--- src/rtl/step_dir_pkg.sv ---
// Shared types and constants for the STEP/DIR receiver.
package step_dir_pkg;

   // Pulse qualification states
   typedef enum logic [1:0] {
      LOW      = 2'd0,
      HIGH_CHK = 2'd1,
      HIGH_OK  = 2'd2
   } step_state_e;

   // Bit positions inside the sticky fault vector
   localparam int FLT_SHORT     = 0;
   localparam int FLT_DIR_SETUP = 1;
   localparam int FLT_DISABLED  = 2;
   localparam int FLT_N         = 3;

   localparam int DEF_PULSES_PER_REV = 384;

endpackage

--- src/rtl/step_input_sync.sv ---
// Two-flop synchronizer for asynchronous pins; both stages clear on reset.
module step_input_sync #(
   parameter int W = 1
) (
   input  logic         clk,
   input  logic         rst,
   input  logic [W-1:0] d,
   output logic [W-1:0] q
);

   logic [W-1:0] meta_q;
   logic [W-1:0] sync_q;

   // Two register stages give metastability time to resolve
   always_ff @(posedge clk or posedge rst) begin
      if (rst) begin
         meta_q <= '0;
         sync_q <= '0;
      end else begin
         meta_q <= d;
         sync_q <= meta_q;
      end
   end

   assign q = sync_q;

endmodule

--- src/rtl/step_dir_receiver.sv ---
// STEP/DIR/ENABLE receiver: qualifies STEP pulses, tracks signed position,
// index within a revolution and (optionally) step period.
// Optional feature: define STEP_PERIOD_MEASURE_EN to build the period counter;
// otherwise PeriodCycles is tied to zero.
module step_dir_receiver
   import step_dir_pkg::*;
#(
   parameter int POS_W          = 16,
   parameter int MIN_HIGH_CYC   = 50,
   parameter int DIR_SETUP_CYC  = 10,
   parameter int PULSES_PER_REV = DEF_PULSES_PER_REV,
   parameter int PER_W          = 24,
   localparam int REV_W         = $clog2(PULSES_PER_REV)
) (
   input  logic             Clock50MHz,
   input  logic             Reset,
   input  logic             StepIn,
   input  logic             DirIn,
   input  logic             EnableN,
   input  logic             ClearPos,
   input  logic             ClearFault,
   output logic [POS_W-1:0] Position,
   output logic [REV_W-1:0] StepInRev,
   output logic             StepStrobe,
   output logic             RevStrobe,
   output logic [PER_W-1:0] PeriodCycles,
   output logic             FaultShort,
   output logic             FaultDirSetup,
   output logic             FaultDisabled
);

   localparam int HC_W = $clog2(MIN_HIGH_CYC + 1);
   localparam int DC_W = $clog2(DIR_SETUP_CYC + 1);
   localparam logic [REV_W-1:0] REV_LAST = REV_W'(PULSES_PER_REV - 1);

   logic step_s, dir_s, en_n_s;

   step_input_sync #(.W(1)) u_sync_step (.clk(Clock50MHz), .rst(Reset), .d(StepIn),  .q(step_s));
   step_input_sync #(.W(1)) u_sync_dir  (.clk(Clock50MHz), .rst(Reset), .d(DirIn),   .q(dir_s));
   step_input_sync #(.W(1)) u_sync_en   (.clk(Clock50MHz), .rst(Reset), .d(EnableN), .q(en_n_s));

   step_state_e      state_q, state_d;
   logic [HC_W-1:0]  hi_cnt_q, hi_cnt_d;
   logic             step_dir_q, step_dir_d;
   logic             dir_prev_q, dir_prev_d;
   logic [DC_W-1:0]  dir_cnt_q, dir_cnt_d;
   logic [POS_W-1:0] pos_q, pos_d;
   logic [REV_W-1:0] rev_q, rev_d;
   logic             step_stb_q, step_stb_d;
   logic             rev_stb_q, rev_stb_d;
   logic [FLT_N-1:0] fault_q, fault_d, fault_set;

   // Pulse qualification, DIR setup tracking, position/index update, faults
   always_comb begin
      state_d    = state_q;
      hi_cnt_d   = hi_cnt_q;
      step_dir_d = step_dir_q;
      pos_d      = pos_q;
      rev_d      = rev_q;
      step_stb_d = 1'b0;
      rev_stb_d  = 1'b0;
      fault_set  = '0;

      // Cycles since last DIR edge, saturating at the setup requirement
      dir_prev_d = dir_s;
      dir_cnt_d  = dir_cnt_q;
      if (dir_s != dir_prev_q)
         dir_cnt_d = '0;
      else if (dir_cnt_q != DC_W'(DIR_SETUP_CYC))
         dir_cnt_d = dir_cnt_q + 1'b1;

      case (state_q)
         LOW: begin
            if (step_s) begin
               state_d    = HIGH_CHK;
               hi_cnt_d   = HC_W'(1);
               step_dir_d = dir_s;
               if (dir_cnt_q < DC_W'(DIR_SETUP_CYC))
                  fault_set[FLT_DIR_SETUP] = 1'b1;
            end
         end
         HIGH_CHK: begin
            if (!step_s) begin
               fault_set[FLT_SHORT] = 1'b1;
               state_d = LOW;
            end else if (hi_cnt_q == HC_W'(MIN_HIGH_CYC - 1)) begin
               // This edge is the MIN_HIGH_CYC-th high sample: accept
               state_d = HIGH_OK;
               if (en_n_s) begin
                  fault_set[FLT_DISABLED] = 1'b1;
               end else if (!ClearPos) begin
                  step_stb_d = 1'b1;
                  if (step_dir_q) begin
                     pos_d = pos_q + POS_W'(1);
                     if (rev_q == REV_LAST) begin
                        rev_d     = '0;
                        rev_stb_d = 1'b1;
                     end else begin
                        rev_d = rev_q + REV_W'(1);
                     end
                  end else begin
                     pos_d = pos_q - POS_W'(1);
                     if (rev_q == '0) begin
                        rev_d     = REV_LAST;
                        rev_stb_d = 1'b1;
                     end else begin
                        rev_d = rev_q - REV_W'(1);
                     end
                  end
               end
            end else begin
               hi_cnt_d = hi_cnt_q + 1'b1;
            end
         end
         HIGH_OK: begin
            if (!step_s)
               state_d = LOW;
         end
         default: state_d = LOW;
      endcase

      // Clear beats a coincident step; the FSM keeps running
      if (ClearPos) begin
         pos_d = '0;
         rev_d = '0;
      end

      // A fault raised this cycle survives a simultaneous clear
      fault_d = (fault_q & ~{FLT_N{ClearFault}}) | fault_set;
   end

   // State and output registers
   always_ff @(posedge Clock50MHz or posedge Reset) begin
      if (Reset) begin
         state_q    <= LOW;
         hi_cnt_q   <= '0;
         step_dir_q <= 1'b0;
         dir_prev_q <= 1'b0;
         dir_cnt_q  <= DC_W'(DIR_SETUP_CYC);
         pos_q      <= '0;
         rev_q      <= '0;
         step_stb_q <= 1'b0;
         rev_stb_q  <= 1'b0;
         fault_q    <= '0;
      end else begin
         state_q    <= state_d;
         hi_cnt_q   <= hi_cnt_d;
         step_dir_q <= step_dir_d;
         dir_prev_q <= dir_prev_d;
         dir_cnt_q  <= dir_cnt_d;
         pos_q      <= pos_d;
         rev_q      <= rev_d;
         step_stb_q <= step_stb_d;
         rev_stb_q  <= rev_stb_d;
         fault_q    <= fault_d;
      end
   end

`ifdef STEP_PERIOD_MEASURE_EN
   logic [PER_W-1:0] per_cnt_q, per_cnt_d;
   logic [PER_W-1:0] per_q, per_d;

   // Free-running saturating counter, sampled and restarted on each step
   always_comb begin
      per_d     = per_q;
      per_cnt_d = (per_cnt_q == '1) ? per_cnt_q : per_cnt_q + 1'b1;
      if (step_stb_d) begin
         per_d     = per_cnt_q;
         per_cnt_d = PER_W'(1);
      end
      if (ClearPos) begin
         per_d     = '0;
         per_cnt_d = '1;
      end
   end

   // Period registers; counter starts saturated so the first step reads all-ones
   always_ff @(posedge Clock50MHz or posedge Reset) begin
      if (Reset) begin
         per_cnt_q <= '1;
         per_q     <= '0;
      end else begin
         per_cnt_q <= per_cnt_d;
         per_q     <= per_d;
      end
   end

   assign PeriodCycles = per_q;
`else
   assign PeriodCycles = '0;
`endif

   assign Position      = pos_q;
   assign StepInRev     = rev_q;
   assign StepStrobe    = step_stb_q;
   assign RevStrobe     = rev_stb_q;
   assign FaultShort    = fault_q[FLT_SHORT];
   assign FaultDirSetup = fault_q[FLT_DIR_SETUP];
   assign FaultDisabled = fault_q[FLT_DISABLED];

endmodule
--- config.mk ---
export PLATFORM = ihp-sg13g2
export DESIGN_NAME = step_dir_receiver
export DESIGN_NICKNAME = d
export VERILOG_FILES = /design/src/rtl/step_dir_pkg.sv /design/src/rtl/step_input_sync.sv /design/src/rtl/step_dir_receiver.sv
export SDC_FILE = /design/constraint.sdc
export NUM_CORES = 1
export LEC_CHECK = 0
export BUFFER_PORTS_ARGS = -buffer_cell sg13g2_buf_2
export CORE_AREA = 18 18 120 123
export CTS_BUF_LIST = sg13g2_buf_8
export CTS_CLUSTER_SIZE = 5
export DETAILED_ROUTE_END_ITERATION = 8
export DIE_AREA = 0 0 138 141
export PLACE_DENSITY = 0.73
export SYNTH_ARGS = -nofsm -noshare
export SYNTH_HDL_FRONTEND = slang
export SYNTH_SLANG_ARGS = --single-unit
--- constraint.sdc ---
create_clock -name Clock50MHz -period 1.5 [get_ports Clock50MHz]
set_clock_uncertainty 0.1 [all_clocks]
set_input_delay 0.15 -clock Clock50MHz [delete_from_list [all_inputs] [get_ports Clock50MHz]]
set_output_delay 0.15 -clock Clock50MHz [all_outputs]
set_load 0.03 [all_outputs]
# [Word level (Yosys, flattened, before mapping)]
# Cells that the tools add are included.
[word_totals] ff_bits=50 input_bits=7 out_inout_bits=54 elab_cells=96
[op_classes] add_sub_neg=6 order_cmp=1 eq_ne=12 mux=47 bitwise_logic=3 reduce_logical=11
[ops] operator="$mux 16" n=6
[ops] operator="$mux 9" n=8
[ops] operator="$mux 1" n=22
[ops] operator="$mux 6" n=3
[ops] operator="$add 16x1->16 const B" n=1
[ops] operator="$sub 16x1->16 const B" n=1
[ops] operator="$pmux 6 s2" n=1
[ops] operator="$reduce_bool 2->1" n=5
[ops] operator="$add 9x1->9 const B" n=1
[ops] operator="$eq 9x9->1 const B" n=1
[ops] operator="$logic_not 9->1" n=1
[ops] operator="$sub 9x1->9 const B" n=1
[ops] operator="$mux 2" n=4
[ops] operator="$mux 4" n=2
[ops] operator="$reduce_and 4->1" n=2
[ops] operator="$add 6x1->6 const B" n=1
[ops] operator="$eq 6x6->1 const B" n=1
[ops] operator="$ne 2x2->1 const B" n=3
[ops] operator="$pmux 2 s3" n=1
[ops] operator="$add 4x1->4 const B" n=1
[ops] operator="$lt 4x4->1 const B" n=1
[ops] operator="$ne 2x1->1 const B" n=2
[ops] operator="$ne 4x4->1 const B" n=1
[ops] operator="$and 3x3->3" n=1
[ops] operator="other kinds (9)" n=9

# [Depth between registers and ports, before layout]
# Gate-level depths: netlist of run 1.
[depth] word_depth=8 mapped_depth=7 mapped_depth_nobuf=5

# [Modules after synthesis]
# A second synthesis of run 1 with hierarchy kept.
[hier_totals] cells_unflattened=345 area_unflattened_um2=5397.6
[modules_own_cells] module="step_dir_receiver" instances=1 cells_per_inst=336 area_per_inst_um2=5081.9 seq_area_each_um2=2155.5
[modules_own_cells] module="step_input_sync" instances=3 cells_per_inst=3 area_per_inst_um2=105.2 seq_area_each_um2=98.0

# [Worst setup path after synthesis of run 1]
# Ideal clock, no wire load.
[synth_path] kind="register -> register" start="reg pos_q[0], in the netlist Position[0]" end="reg pos_q[15], in the netlist Position[15]" setup_ps=122 t_arrival_ps=1231 required_time_ps=1278 setup_slack_ps=47 path_stages_with_launch=7 n_path_buf=1 synth_period_minus_slack_ps=1453 path_cell_list="dfrbpq_1 -> buf_2 -> nor4_2 -> nand4_1 -> or4_1 -> a21oi_1 -> mux2_1"
[synth_between] elab_chain_len=7 word_cells_on_any_way=8 cone_classes="add/sub (2); mux (6)"
[synth_rtl] element="start, declared" line="step_dir_receiver.sv:47" rtl="logic [POS_W-1:0] pos_q, pos_d;"
[synth_rtl] element="start signal, assigned" line="step_dir_receiver.sv:151" rtl="pos_q <= pos_d;"
[synth_rtl] element="$sub 16x1->16 / $add 16x1->16 (equally long branches)" line="step_dir_receiver.sv:102, step_dir_receiver.sv:94"
[synth_rtl] element="$mux 16 *" line="step_dir_receiver.sv:93" rtl="if (step_dir_q) begin"
[synth_rtl] element="$mux 16 *" line="step_dir_receiver.sv:89" rtl="if (en_n_s) begin"
[synth_rtl] element="$mux 16 *" line="step_dir_receiver.sv:86" rtl="end else if (hi_cnt_q == HC_W'(MIN_HIGH_CYC - 1)) begin"
[synth_rtl] element="$mux 16 *" line="step_dir_receiver.sv:83" rtl="if (!step_s) begin"
[synth_rtl] element="$mux 16 *" line="step_dir_receiver.sv:72" rtl="case (state_q)"
[synth_rtl] element="$mux 16 *" line="step_dir_receiver.sv:123" rtl="if (ClearPos) begin"
# Mark *: on every way between the ends. The rest lies on a longest branch, timed or not. The select of a mux whose other input is x is not followed.
# A chain may end at the register's enable or synchronous reset.

# [Final worst setup path of run 1]
[layout_path] start="reg hi_cnt_q[0]" end="reg rev_q[1], in the netlist StepInRev[1]"
[layout_between] elab_chain_len=3
[layout_rtl] element="start, declared" line="step_dir_receiver.sv:43" rtl="logic [HC_W-1:0] hi_cnt_q, hi_cnt_d;"
[layout_rtl] element="start signal, assigned" line="step_dir_receiver.sv:147" rtl="hi_cnt_q <= hi_cnt_d;"
[layout_rtl] element="$eq 6x6->1" line="step_dir_receiver.sv:86"
[layout_rtl] element="$reduce_bool 2->1 (no source line)"
[layout_rtl] element="$reduce_and 4->1 (no source line)"
[layout_rtl] element="end signal, assigned" line="step_dir_receiver.sv:152" rtl="rev_q <= rev_d;"
[layout_rtl] element="end, declared" line="step_dir_receiver.sv:48" rtl="logic [REV_W-1:0] rev_q, rev_d;"
# Every way passes these cells.

==> flow_summary.yaml, run 1 <==
setup_path:
  crit_path_end_kind: "flop"
  crit_required_ps: 1440
  crit_top_cell: "buf_1"
  cpPeakStageDelay_ps: 220
  r2r-end: "StepInRev[1]$_DFFE_PP0P_"
  rrSetupSlack_ps: 150
  start_kind: "flop"
  path_class: "reg -> reg"
  cp_max_fo: 8
  path_cells: "nand2_1 > nor4_2 > buf_1 > buf_1 > nand3_1 > xor2_1 > nor2_1"
  crit_arrival_ps: 1290
  reg2reg_depth: 7
  slowest_stage: "dfrbpq_1"
  r2r_start: "hi_cnt_q[0]$_DFFE_PP0P_"
synth:
  synth_area_leader_cell: "dfrbpq_1"
  synth_top_flop_cell: "dfrbpq_1"
  yosys.cell_types.count: 31
  yosys.area.top_type_share_pct: 48.8
  syn_inst: 312
  syn_avg_cell_area_um2: 16.1
  synth-seq-area-share_pct: 48.8
  synth-seq-cells: 50
  netlist_area_mm2: 0.00502
  synthTopCellsByArea: "dfrbpq_1 (49%), buf_1 (4.8%), nor2_1 (4.6%)"
  synth_common_cells: "dfrbpq_1 (50), buf_1 (33), nor2_1 (32)"
  synth-warning-count: 1
  yosysMostFrequentCell: "dfrbpq_1"
layout:
  area_growth_pct: 15.8
  nFillCells: 582
  antenna_cells: 0
  finish.net_count: 392
  drive_gt1_share_pct: 13.9
detailed_routing:
  top_layer_used: "Metal4"
  wire_per_inst_um: 22.2
  routed_wl_mm: 8.65
  drc_errors: 0
  ant_nets: 0
  drt-initial-drc-count: 119
  first_pass_iters: 4
  route.metal4.wl_um: 136
  wl_metal3_mm: 3.97
  vias: 2224
  via_per_inst: 5.72
  wl_metal2_mm: 4.54
global_route:
  grt_pass1_vias: 2217
  antenna_found_initial: 0
  grt.total_usage_pct: 6.36
  grt_pass1_wl_mm: 14.0
  grt_max_degree: 9
  globalRouteOverflowTotal: 0
timing:
  period_needed_ps: 1350
  fanout_violations: 0
  worst_slew_pin_slew_ps: 351
  relSlewSlack_pct: 86.0
  setup_viol: 0
  tns_ps: 0
  finalCritPeriodShare_pct: 89.8
  drv_slew: 0
  grt_setup_unrepaired: "false"
  fmax_mhz: 742
  finalHoldViolCount: 0
cts:
  path_clk_slew_ps: 30
  cts.sinks: 50
  cts_tree: "built"
  clockRootBuffer: "buf_8"
  clock_path_buffers: 2
  numCtsBuffers: 9
  cts_htree_levels: 3
  clk_latency_ps: 170
worst_hold_path:
  min_to: "RevStrobe$_DFF_PP0_"
  hp-class: "in -> reg"
  hold_depth: 2
  hp-start: "ClearPos"
floorplanning:
  die_h_um: 141
  coreArea_mm2: 0.0104
  chipWidth_um: 138
  initial_core_util_pct: 48.3
  io-pin-count: 61
  taps: 0
  die-area_mm2: 0.0195
  fp-row-count: 27
outcome:
  outcome: "completed"
placement:
  place_hpwl_mm: 6.68
  gp_congestion: 0.525
  io_buffer_count: 36
run:
  drv_cap: 0
power_and_ir_drop:
  peakVddDrop_mv: 3.73
  p_per_area_mw_per_mm2: 505
  leakagePower_nw: 312
  power_mw: 2.94
[timing repair]
item                                    CTS  global route
setup buffers                             0             2
endpoints found under the setup margin    0             2
hold endpoints to repair                  3             0
hold buffers                              3             0
gates resized for setup                   0             0
[placed cells by master (no fill, tap or decap), types with 4 or more instances in the layout]
cell,Yosys,final
and2_1,8,8
nor2_1,32,32
buf_8,0,9
mux2_1,9,9
or3_1,12,12
nand4_1,6,6
xnor2_1,9,9
nand3_1,17,17
a22oi_1,4,4
xor2_1,11,11
dfrbpq_1,50,50
or2_1,6,6
a21oi_1,18,18
buf_2,3,41
nor2b_1,12,12
and4_1,5,5
tielo,1,24
nand2_1,12,12
nand2b_1,7,7
inv_1,12,18
nor3_1,5,5
nor4_1,9,9
buf_1,33,31
o21ai_1,14,14
[worst max-delay path: cells and delay by family, from the launching register on]
kind	cells	cell delay (ps)
AND/OR/NAND/NOR	4	480
flip-flops	1	220
XOR/XNOR	1	120
buffers and inverters	2	290
[area by class of cell]
| type | instances | area (µm²) | share of cell area [%] |
|---|---|---|---|
| Clock inverter | 6 | 32.7 | 0.562 |
| Tie cell | 24 | 174 | 3.00 |
| Clock buffer | 9 | 212 | 3.65 |
| Inverter | 12 | 65.3 | 1.12 |
| Timing Repair Buffer | 75 | 646 | 11.1 |
| Multi-Input combinational cell | 213 | 2230 | 38.4 |
| Sequential cell | 50 | 2450 | 42.1 |
[sequential cells by signal, summed over array words and instances (netlist names)]
signal              flops
Position               16
StepInRev               9
hi_cnt_q                6
dir_cnt_q               4
fault_q                 3
state_q                 2
RevStrobe               1
StepStrobe              1
dir_prev_q              1
step_dir_q              1
u_sync_dir.meta_q       1
u_sync_dir.q            1
u_sync_en.meta_q        1
u_sync_en.q             1
u_sync_step.meta_q      1
u_sync_step.q           1
[kinds of logic (layout without fill, tap and decap cells)]
| family | Yosys count | in the layout | share of synthesized area (%) |
|---|---|---|---|
| buffers and inverters | 48 | 102 | 6.61 |
| XOR/XNOR | 20 | 20 | 5.78 |
| flip-flops | 50 | 50 | 48.8 |
| AND/OR/NAND/NOR | 144 | 144 | 27.7 |
| other | 1 | 24 | 0.145 |
| multiplexers | 9 | 9 | 3.25 |
| AO/OA/AOI/OAI | 40 | 40 | 7.70 |
[how the worst max path moves through the flow]
stage                                        from                  endpoint  slack (ps)  cells after the start
final                     hi_cnt_q[0]$_DFFE_PP0P_  StepInRev[1]$_DFFE_PP0P_         150                      7
after global routing       step_dir_q$_DFFE_PP0P_  StepInRev[7]$_DFFE_PP0P_           8                      7
after CTS                 Position[4]$_DFFE_PP0P_  Position[15]$_DFFE_PP0P_         100                      5
after detailed placement  Position[4]$_DFFE_PP0P_  Position[15]$_DFFE_PP0P_         110                      5
after global placement     step_dir_q$_DFFE_PP0P_  Position[15]$_DFFE_PP0P_         180                      5
after floorplan           Position[0]$_DFFE_PP0P_  Position[15]$_DFFE_PP0P_          50                      6
[through the flow]
stage / hold slack (ps) / setup WS (ps) / util [%] / cells / area, µm²
floorplan: 82.2 / 47.1 / - / 335 / 5190
global placement: 84.4 / 176 / 53.0 / 369 / 5500
detailed placement: 84.2 / 108 / 53.0 / 369 / 5500
CTS: 26.3 / 99.4 / 55.8 / 387 / 5800
global route: 20.5 / 7.98 / 56.0 / 389 / 5810
finish: 33.2 / 153 / 56.0 / 389 / 5810
[where the power goes]
group / internal [mW] / total, mW / switching, mW
Combinational: 0.0989 / 0.249 / 0.150
Sequential: 1.87 / 1.91 / 0.0394
Clock: 0.453 / 0.780 / 0.326
[layer usage]
| layer | vias to the layer above | track usage (%) |
|---|---|---|
| Metal1 | 1220 | - |
| Metal2 | 976 | 16.0 |
| Metal3 | 28 | 10.2 |
| Metal4 | 0 | 0.0980 |
| Metal5 | - | 0 |
(Power assumes the default switching activity.)
==> run 2: changes to the inputs <==
--- a/config.mk
+++ b/config.mk
@@ -12,6 +12,7 @@
 export DETAILED_ROUTE_END_ITERATION = 8
 export DIE_AREA = 0 0 138 141
 export PLACE_DENSITY = 0.73
+export REMOVE_ABC_BUFFERS = 1
 export SYNTH_ARGS = -nofsm -noshare
 export SYNTH_HDL_FRONTEND = slang
 export SYNTH_SLANG_ARGS = --single-unit
==> constraint.sdc (replaced) <==
create_clock -name Clock50MHz -period 1.25 [get_ports Clock50MHz]
set_clock_uncertainty 0.1 [all_clocks]
set_input_delay 0.125 -clock Clock50MHz [delete_from_list [all_inputs] [get_ports Clock50MHz]]
set_output_delay 0.125 -clock Clock50MHz [all_outputs]
set_load 0.03 [all_outputs]
==> run 2 against run 1 <==
  * Critical endpoint is now Position[11]$_DFFE_PP0P_
  * The flow now finishes with violations (negative setup slack)
  * Power rose by 23%
  * Hold slack improved by 58 ps
  * Largest cell class unchanged
  * Fmax grew 1.3%
  * Sequential share of layout area is 4.3 points lower
  * Register-to-register slack worse by 230 ps
  * Design area up 12%
  * First-iteration DRC count grew 29%
  * Flip-flop and latch count unchanged
==> flow_summary.yaml, run 2 (synthesis results as in run 1) <==
detailed_routing:
  first_pass_iters: 4
  drc_errors: 0
  ant_nets: 0
  drt-initial-drc-count: 153
  via_per_inst: 5.76
  vias: 2475
  wire_per_inst_um: 22.4
  routed_wl_mm: 9.64
floorplanning:
  chipWidth_um: 138
  taps: 0
  fp-row-count: 27
  coreArea_mm2: 0.0104
  die_h_um: 141
  die-area_mm2: 0.0195
  io-pin-count: 61
  initial_core_util_pct: 48.3
global_route:
  grt_pass1_wl_mm: 14.9
  antenna_found_initial: 0
  grt_max_degree: 9
  grt_pass1_vias: 2412
  globalRouteOverflowTotal: 0
  grt.total_usage_pct: 6.76
setup_path:
  cp_max_fo: 4
  path_class: "reg -> reg"
  crit_path_end_kind: "flop"
  start_kind: "flop"
  crit_required_ps: 1210
  crit_arrival_ps: 1290
outcome:
  outcome: "finished with violations"
  violations: "negative setup slack"
layout:
  final_cell_mix: "buf_1 (52), buf_2 (46), dfrbpq_1 (45), nor2_1 (31), tielo (24)"
  drive_gt1_share_pct: 23.7
  area_growth_pct: 29.4
  largest_reg_flops: 16
  antenna_cells: 0
  finish.net_count: 433
  mostFrequentLayoutCell: "buf_1"
  fin_util_pct: 62.6
placement:
  io_buffer_count: 36
  place_ws_ps: -84.8
  gp_congestion: 0.525
  place_hpwl_mm: 7.19
timing:
  fmax_mhz: 752
  period_needed_ps: 1330
  drv_slew: 0
  setup_viol: 12
  relSlewSlack_pct: 88.4
  fanout_violations: 0
  whs_ps: 90.9
  setup_ws_ps: -79.8
  finalHoldViolCount: 0
  grt_setup_unrepaired: "true"
  worst_slew_pin_slew_ps: 291
  finalCritPeriodShare_pct: 106
power_and_ir_drop:
  leakagePower_nw: 285
  peakVddDrop_mv: 4.72
  power_mw: 3.60
  p_per_area_mw_per_mm2: 554
cts:
  path_clk_slew_ps: 30
  clock_path_buffers: 2
  cts_tree: "built"
  clockRootBuffer: "buf_8"
  cts_htree_levels: 3
  clk_latency_ps: 170
  cts.sinks: 50
  numCtsBuffers: 9
worst_hold_path:
  hp-class: "reg -> reg"
run:
  drv_cap: 0
-- run 2: changes by cell type in the layout (fill, tap and decap cells not counted), moves of 5 or more --
cell,before,now
buf_8,9,20
dfrbpq_1,50,45
buf_2,41,46
dfrbpq_2,0,5
a21oi_1,18,4
buf_1,31,52
a21oi_2,0,14
-- run 2: metrics by stage --
step | cells | TNS (ps) | area (µm²)
finish | 430 | -375 | 6500
global route | 430 | -1840 | 6500
global placement | 397 | -145 | 5740
floorplan | 299 | -10400 | 4920
detailed placement | 397 | -498 | 5740
CTS | 419 | -45.1 | 6180
-- run 2: what timing repair did --
item	CTS	global route
hold endpoints to repair	4	0
pin swaps	6	22
hold buffers	4	0
setup buffers	3	11
gates resized for setup	17	38
setup endpoints to repair	14	27
-- run 2: per-layer routing --
layer / share of wire [%] / up-vias / wire [µm] / global-route usage, %
Metal3: 41 / 54 / 3970 / 10.1
Metal1: - / 1299 / - / -
Metal4: 2.4 / 2 / 236 / 0
Metal5: 0.11 / - / 11 / 0
Metal2: 56 / 1120 / 5430 / 18.1
-- run 2: path summary, 6_finish.rpt --
| check | startpoint | to | slack [ps] | cells past startpoint |
|---|---|---|---|---|
| max | Position[5]$_DFFE_PP0P_ | Position[11]$_DFFE_PP0P_ | -80 | 6 |
| min | u_sync_dir.meta_q$_DFF_PP0_ | u_sync_dir.q$_DFF_PP0_ | 90 | 0 |
| max reg2reg | Position[5]$_DFFE_PP0P_ | Position[11]$_DFFE_PP0P_ | -80 | 6 |
| min reg2reg | u_sync_dir.meta_q$_DFF_PP0_ | u_sync_dir.q$_DFF_PP0_ | 90 | 0 |
| max in group asynchronous | Reset | Position[9]$_DFFE_PP0P_ | 550 | 4 |
| min in group asynchronous | Reset | fault_q[2]$_DFF_PP0_ | 270 | 4 |
-- run 2: worst max-delay path, cell delays in order, from the launching register on --
cell      delay (ps)
dfrbpq_2         190
nor4_2           180
buf_1            120
nand3_1          150
or4_1            220
a21oi_2           70
mux2_1           170
-- run 2: cell type report --
class | count | area (µm²)
timing repair buffer | 116 | 1190
tie | 24 | 174
fill | 529 | 3890
clock inverter | 6 | 32.7
sequential | 50 | 2460
multi-input combinational | 213 | 2360
clock buffer | 9 | 212
inverter | 12 | 65.3
-- run 2: power by group --
group	switching, mW	internal (mW)
Sequential	0.0293	2.24
Clock	0.396	0.544
Combinational	0.225	0.163
==> run 3: changes to the inputs <==
--- a/config.mk
+++ b/config.mk
@@ -11,7 +11,8 @@
 export CTS_CLUSTER_SIZE = 5
 export DETAILED_ROUTE_END_ITERATION = 8
 export DIE_AREA = 0 0 138 141
-export PLACE_DENSITY = 0.73
+export MAX_ROUTING_LAYER = Metal4
+export PLACE_DENSITY = 0.76
 export REMOVE_ABC_BUFFERS = 1
 export SYNTH_ARGS = -nofsm -noshare
 export SYNTH_HDL_FRONTEND = slang
==> constraint.sdc (replaced) <==
create_clock -name Clock50MHz -period 1.1 [get_ports Clock50MHz]
set_clock_uncertainty 0.1 [all_clocks]
set_input_delay 0.11 -clock Clock50MHz [delete_from_list [all_inputs] [get_ports Clock50MHz]]
set_output_delay 0.11 -clock Clock50MHz [all_outputs]
set_load 0.03 [all_outputs]
==> run 3 against run 2 <==
  * The run still ends with negative setup slack unresolved
  * Wire length up 7.7%
  * Sequential power up 14%
  * Combinational power up 25%
  * Critical path depth up 1
  * Via count up 3.0%
  * Highest routed layer is now Metal4
==> flow_summary.yaml, run 3 (synthesis results as in run 1) <==
setup_path:
  cp_top_family: "simple AND/OR/NAND/NOR gates"
  crit_required_ps: 1060
  cpPeakStageDelay_ps: 190
  cp_max_fo: 4
  start_kind: "flop"
  path_class: "reg -> reg"
  slowest_stage: "dfrbpq_2"
  crit_arrival_ps: 1240
  path_cells: "nor4_2 > buf_2 > nand4_1 > buf_2 > or4_1 > a21oi_2 > mux2_1"
  crit_buf_inv: 2
  crit_path_end_kind: "flop"
  crit_top_cell: "buf_2"
layout:
  area_growth_pct: 36.0
  drive_gt1_share_pct: 26.1
  mostFrequentLayoutCell: "buf_1"
  nFillCells: 498
  largest_reg_flops: 16
  finish.net_count: 455
  antenna_cells: 0
  final_cell_mix: "buf_1 (61), buf_2 (52), dfrbpq_1 (42), nor2_1 (31), tielo (24)"
timing:
  tns_ps: -3380
  finalHoldViolCount: 0
  period_needed_ps: 1280
  setup_ws_ps: -183
  relSlewSlack_pct: 89.4
  fmax_mhz: 780
  worst_slew_pin_slew_ps: 267
  fanout_violations: 0
  finalCritPeriodShare_pct: 117
  grt_setup_unrepaired: "true"
  drv_slew: 0
  setup_viol: 32
detailed_routing:
  ant_nets: 0
  drt-initial-drc-count: 209
  routed_wl_mm: 10.4
  wire_per_inst_um: 23.0
  vias: 2550
  first_pass_iters: 5
  drc_errors: 0
  via_per_inst: 5.64
global_route:
  grtUsagemetal3_pct: 10.1
  busiest_layer: "Metal2"
  antenna_found_initial: 0
  use_metal2_pct: 20.8
  grt.total_usage_pct: 10.3
  globalRouteOverflowTotal: 0
  grt_max_degree: 9
  grt_pass1_vias: 2519
  grtUsagemetal4_pct: 0.0245
  grt_pass1_wl_mm: 16.2
cts:
  numCtsBuffers: 9
  cts_htree_levels: 3
  cts_tree: "built"
  cts.sinks: 50
  clk_latency_ps: 170
  path_clk_slew_ps: 30
  clock_path_buffers: 2
  clockRootBuffer: "buf_8"
worst_hold_path:
  hp-class: "reg -> reg"
floorplanning:
  chipWidth_um: 138
  die-area_mm2: 0.0195
  taps: 0
  io-pin-count: 61
  initial_core_util_pct: 48.3
  die_h_um: 141
  fp-row-count: 27
  coreArea_mm2: 0.0104
run:
  drv_cap: 0
power_and_ir_drop:
  leakagePower_nw: 272
  p_per_area_mw_per_mm2: 607
  power_mw: 4.14
  peakVddDrop_mv: 3.65
placement:
  place_ws_ps: -233
  io_buffer_count: 36
  gp_congestion: 0.626
  place_hpwl_mm: 7.51
outcome:
  outcome: "finished with violations"
  violations: "negative setup slack"
-- run 3: cell count changes in the layout (fill, tap and decap cells not counted), moves of 3 or more --
cell      before  now
buf_1         52   61
buf_2         46   52
a21oi_1        4    9
a21oi_2       14    9
nor4_1         7    3
nor4_2         4    8
buf_4          2    5
dfrbpq_1      45   42
dfrbpq_2       5    8
-- run 3: cell type report --
cell class              count  area, µm²  area share (%)
flip-flops and latches     50       2460            36.1
tie cells                  24        174            2.55
multi-input cells         213       2380            34.9
clock buffers               9        212            3.11
repair buffers            138       1500            21.9
clock inverters             6       32.7           0.478
inverters                  12       65.3           0.957
-- run 3: worst paths after layout --
kind / start / end / slack (ps) / cells after the start
min in group asynchronous: Reset / Position[3]$_DFFE_PP0P_ / 210 / 2
setup / recovery: Position[3]$_DFFE_PP0P_ / Position[15]$_DFFE_PP0P_ / -180 / 7
hold reg to reg: u_sync_step.meta_q$_DFF_PP0_ / u_sync_step.q$_DFF_PP0_ / 90 / 0
hold / removal: u_sync_step.meta_q$_DFF_PP0_ / u_sync_step.q$_DFF_PP0_ / 90 / 0
max in group asynchronous: Reset / StepInRev[5]$_DFFE_PP0P_ / 420 / 3
setup reg to reg: Position[3]$_DFFE_PP0P_ / Position[15]$_DFFE_PP0P_ / -180 / 7
-- run 3: through the flow --
| stage | area [µm²] | hold slack (ps) | cells | util [%] |
|---|---|---|---|---|
| floorplan | 4920 | 42.2 | 299 | - |
| global placement | 5950 | 84.9 | 417 | 57.3 |
| detailed placement | 5950 | 84.2 | 417 | 57.3 |
| CTS | 6700 | 78.6 | 452 | 64.5 |
| global route | 6830 | 93.2 | 452 | 65.7 |
| finish | 6830 | 92.3 | 452 | 65.7 |
-- run 3: metal layers --
metal / part of all wire [%] / wire length, µm
Metal2: 56 / 5770
Metal3: 39 / 4070
Metal4: 5.2 / 535
Metal5: 0 / 0
-- run 3: what timing repair did --
item	4_1_cts	5_1_grt
setup endpoints to repair	33	37
gates resized for setup	46	22
endpoints found under the hold margin	5	0
pin swaps	32	22
setup buffers	17	5
hold buffers	4	0
-- run 3: report_power, final --
part / switching (mW) / total (mW) / internal (mW)
Combinational: 0.271 / 0.483 / 0.212
Clock: 0.461 / 1.08 / 0.619
Sequential: 0.0294 / 2.58 / 2.55
-- run 3: worst reg2reg max path: stages (launching register included) --
cell      delay [ps]
dfrbpq_2         190
nor4_2           130
buf_2            110
nand4_1          100
buf_2            120
or4_1            180
a21oi_2           80
mux2_1           160
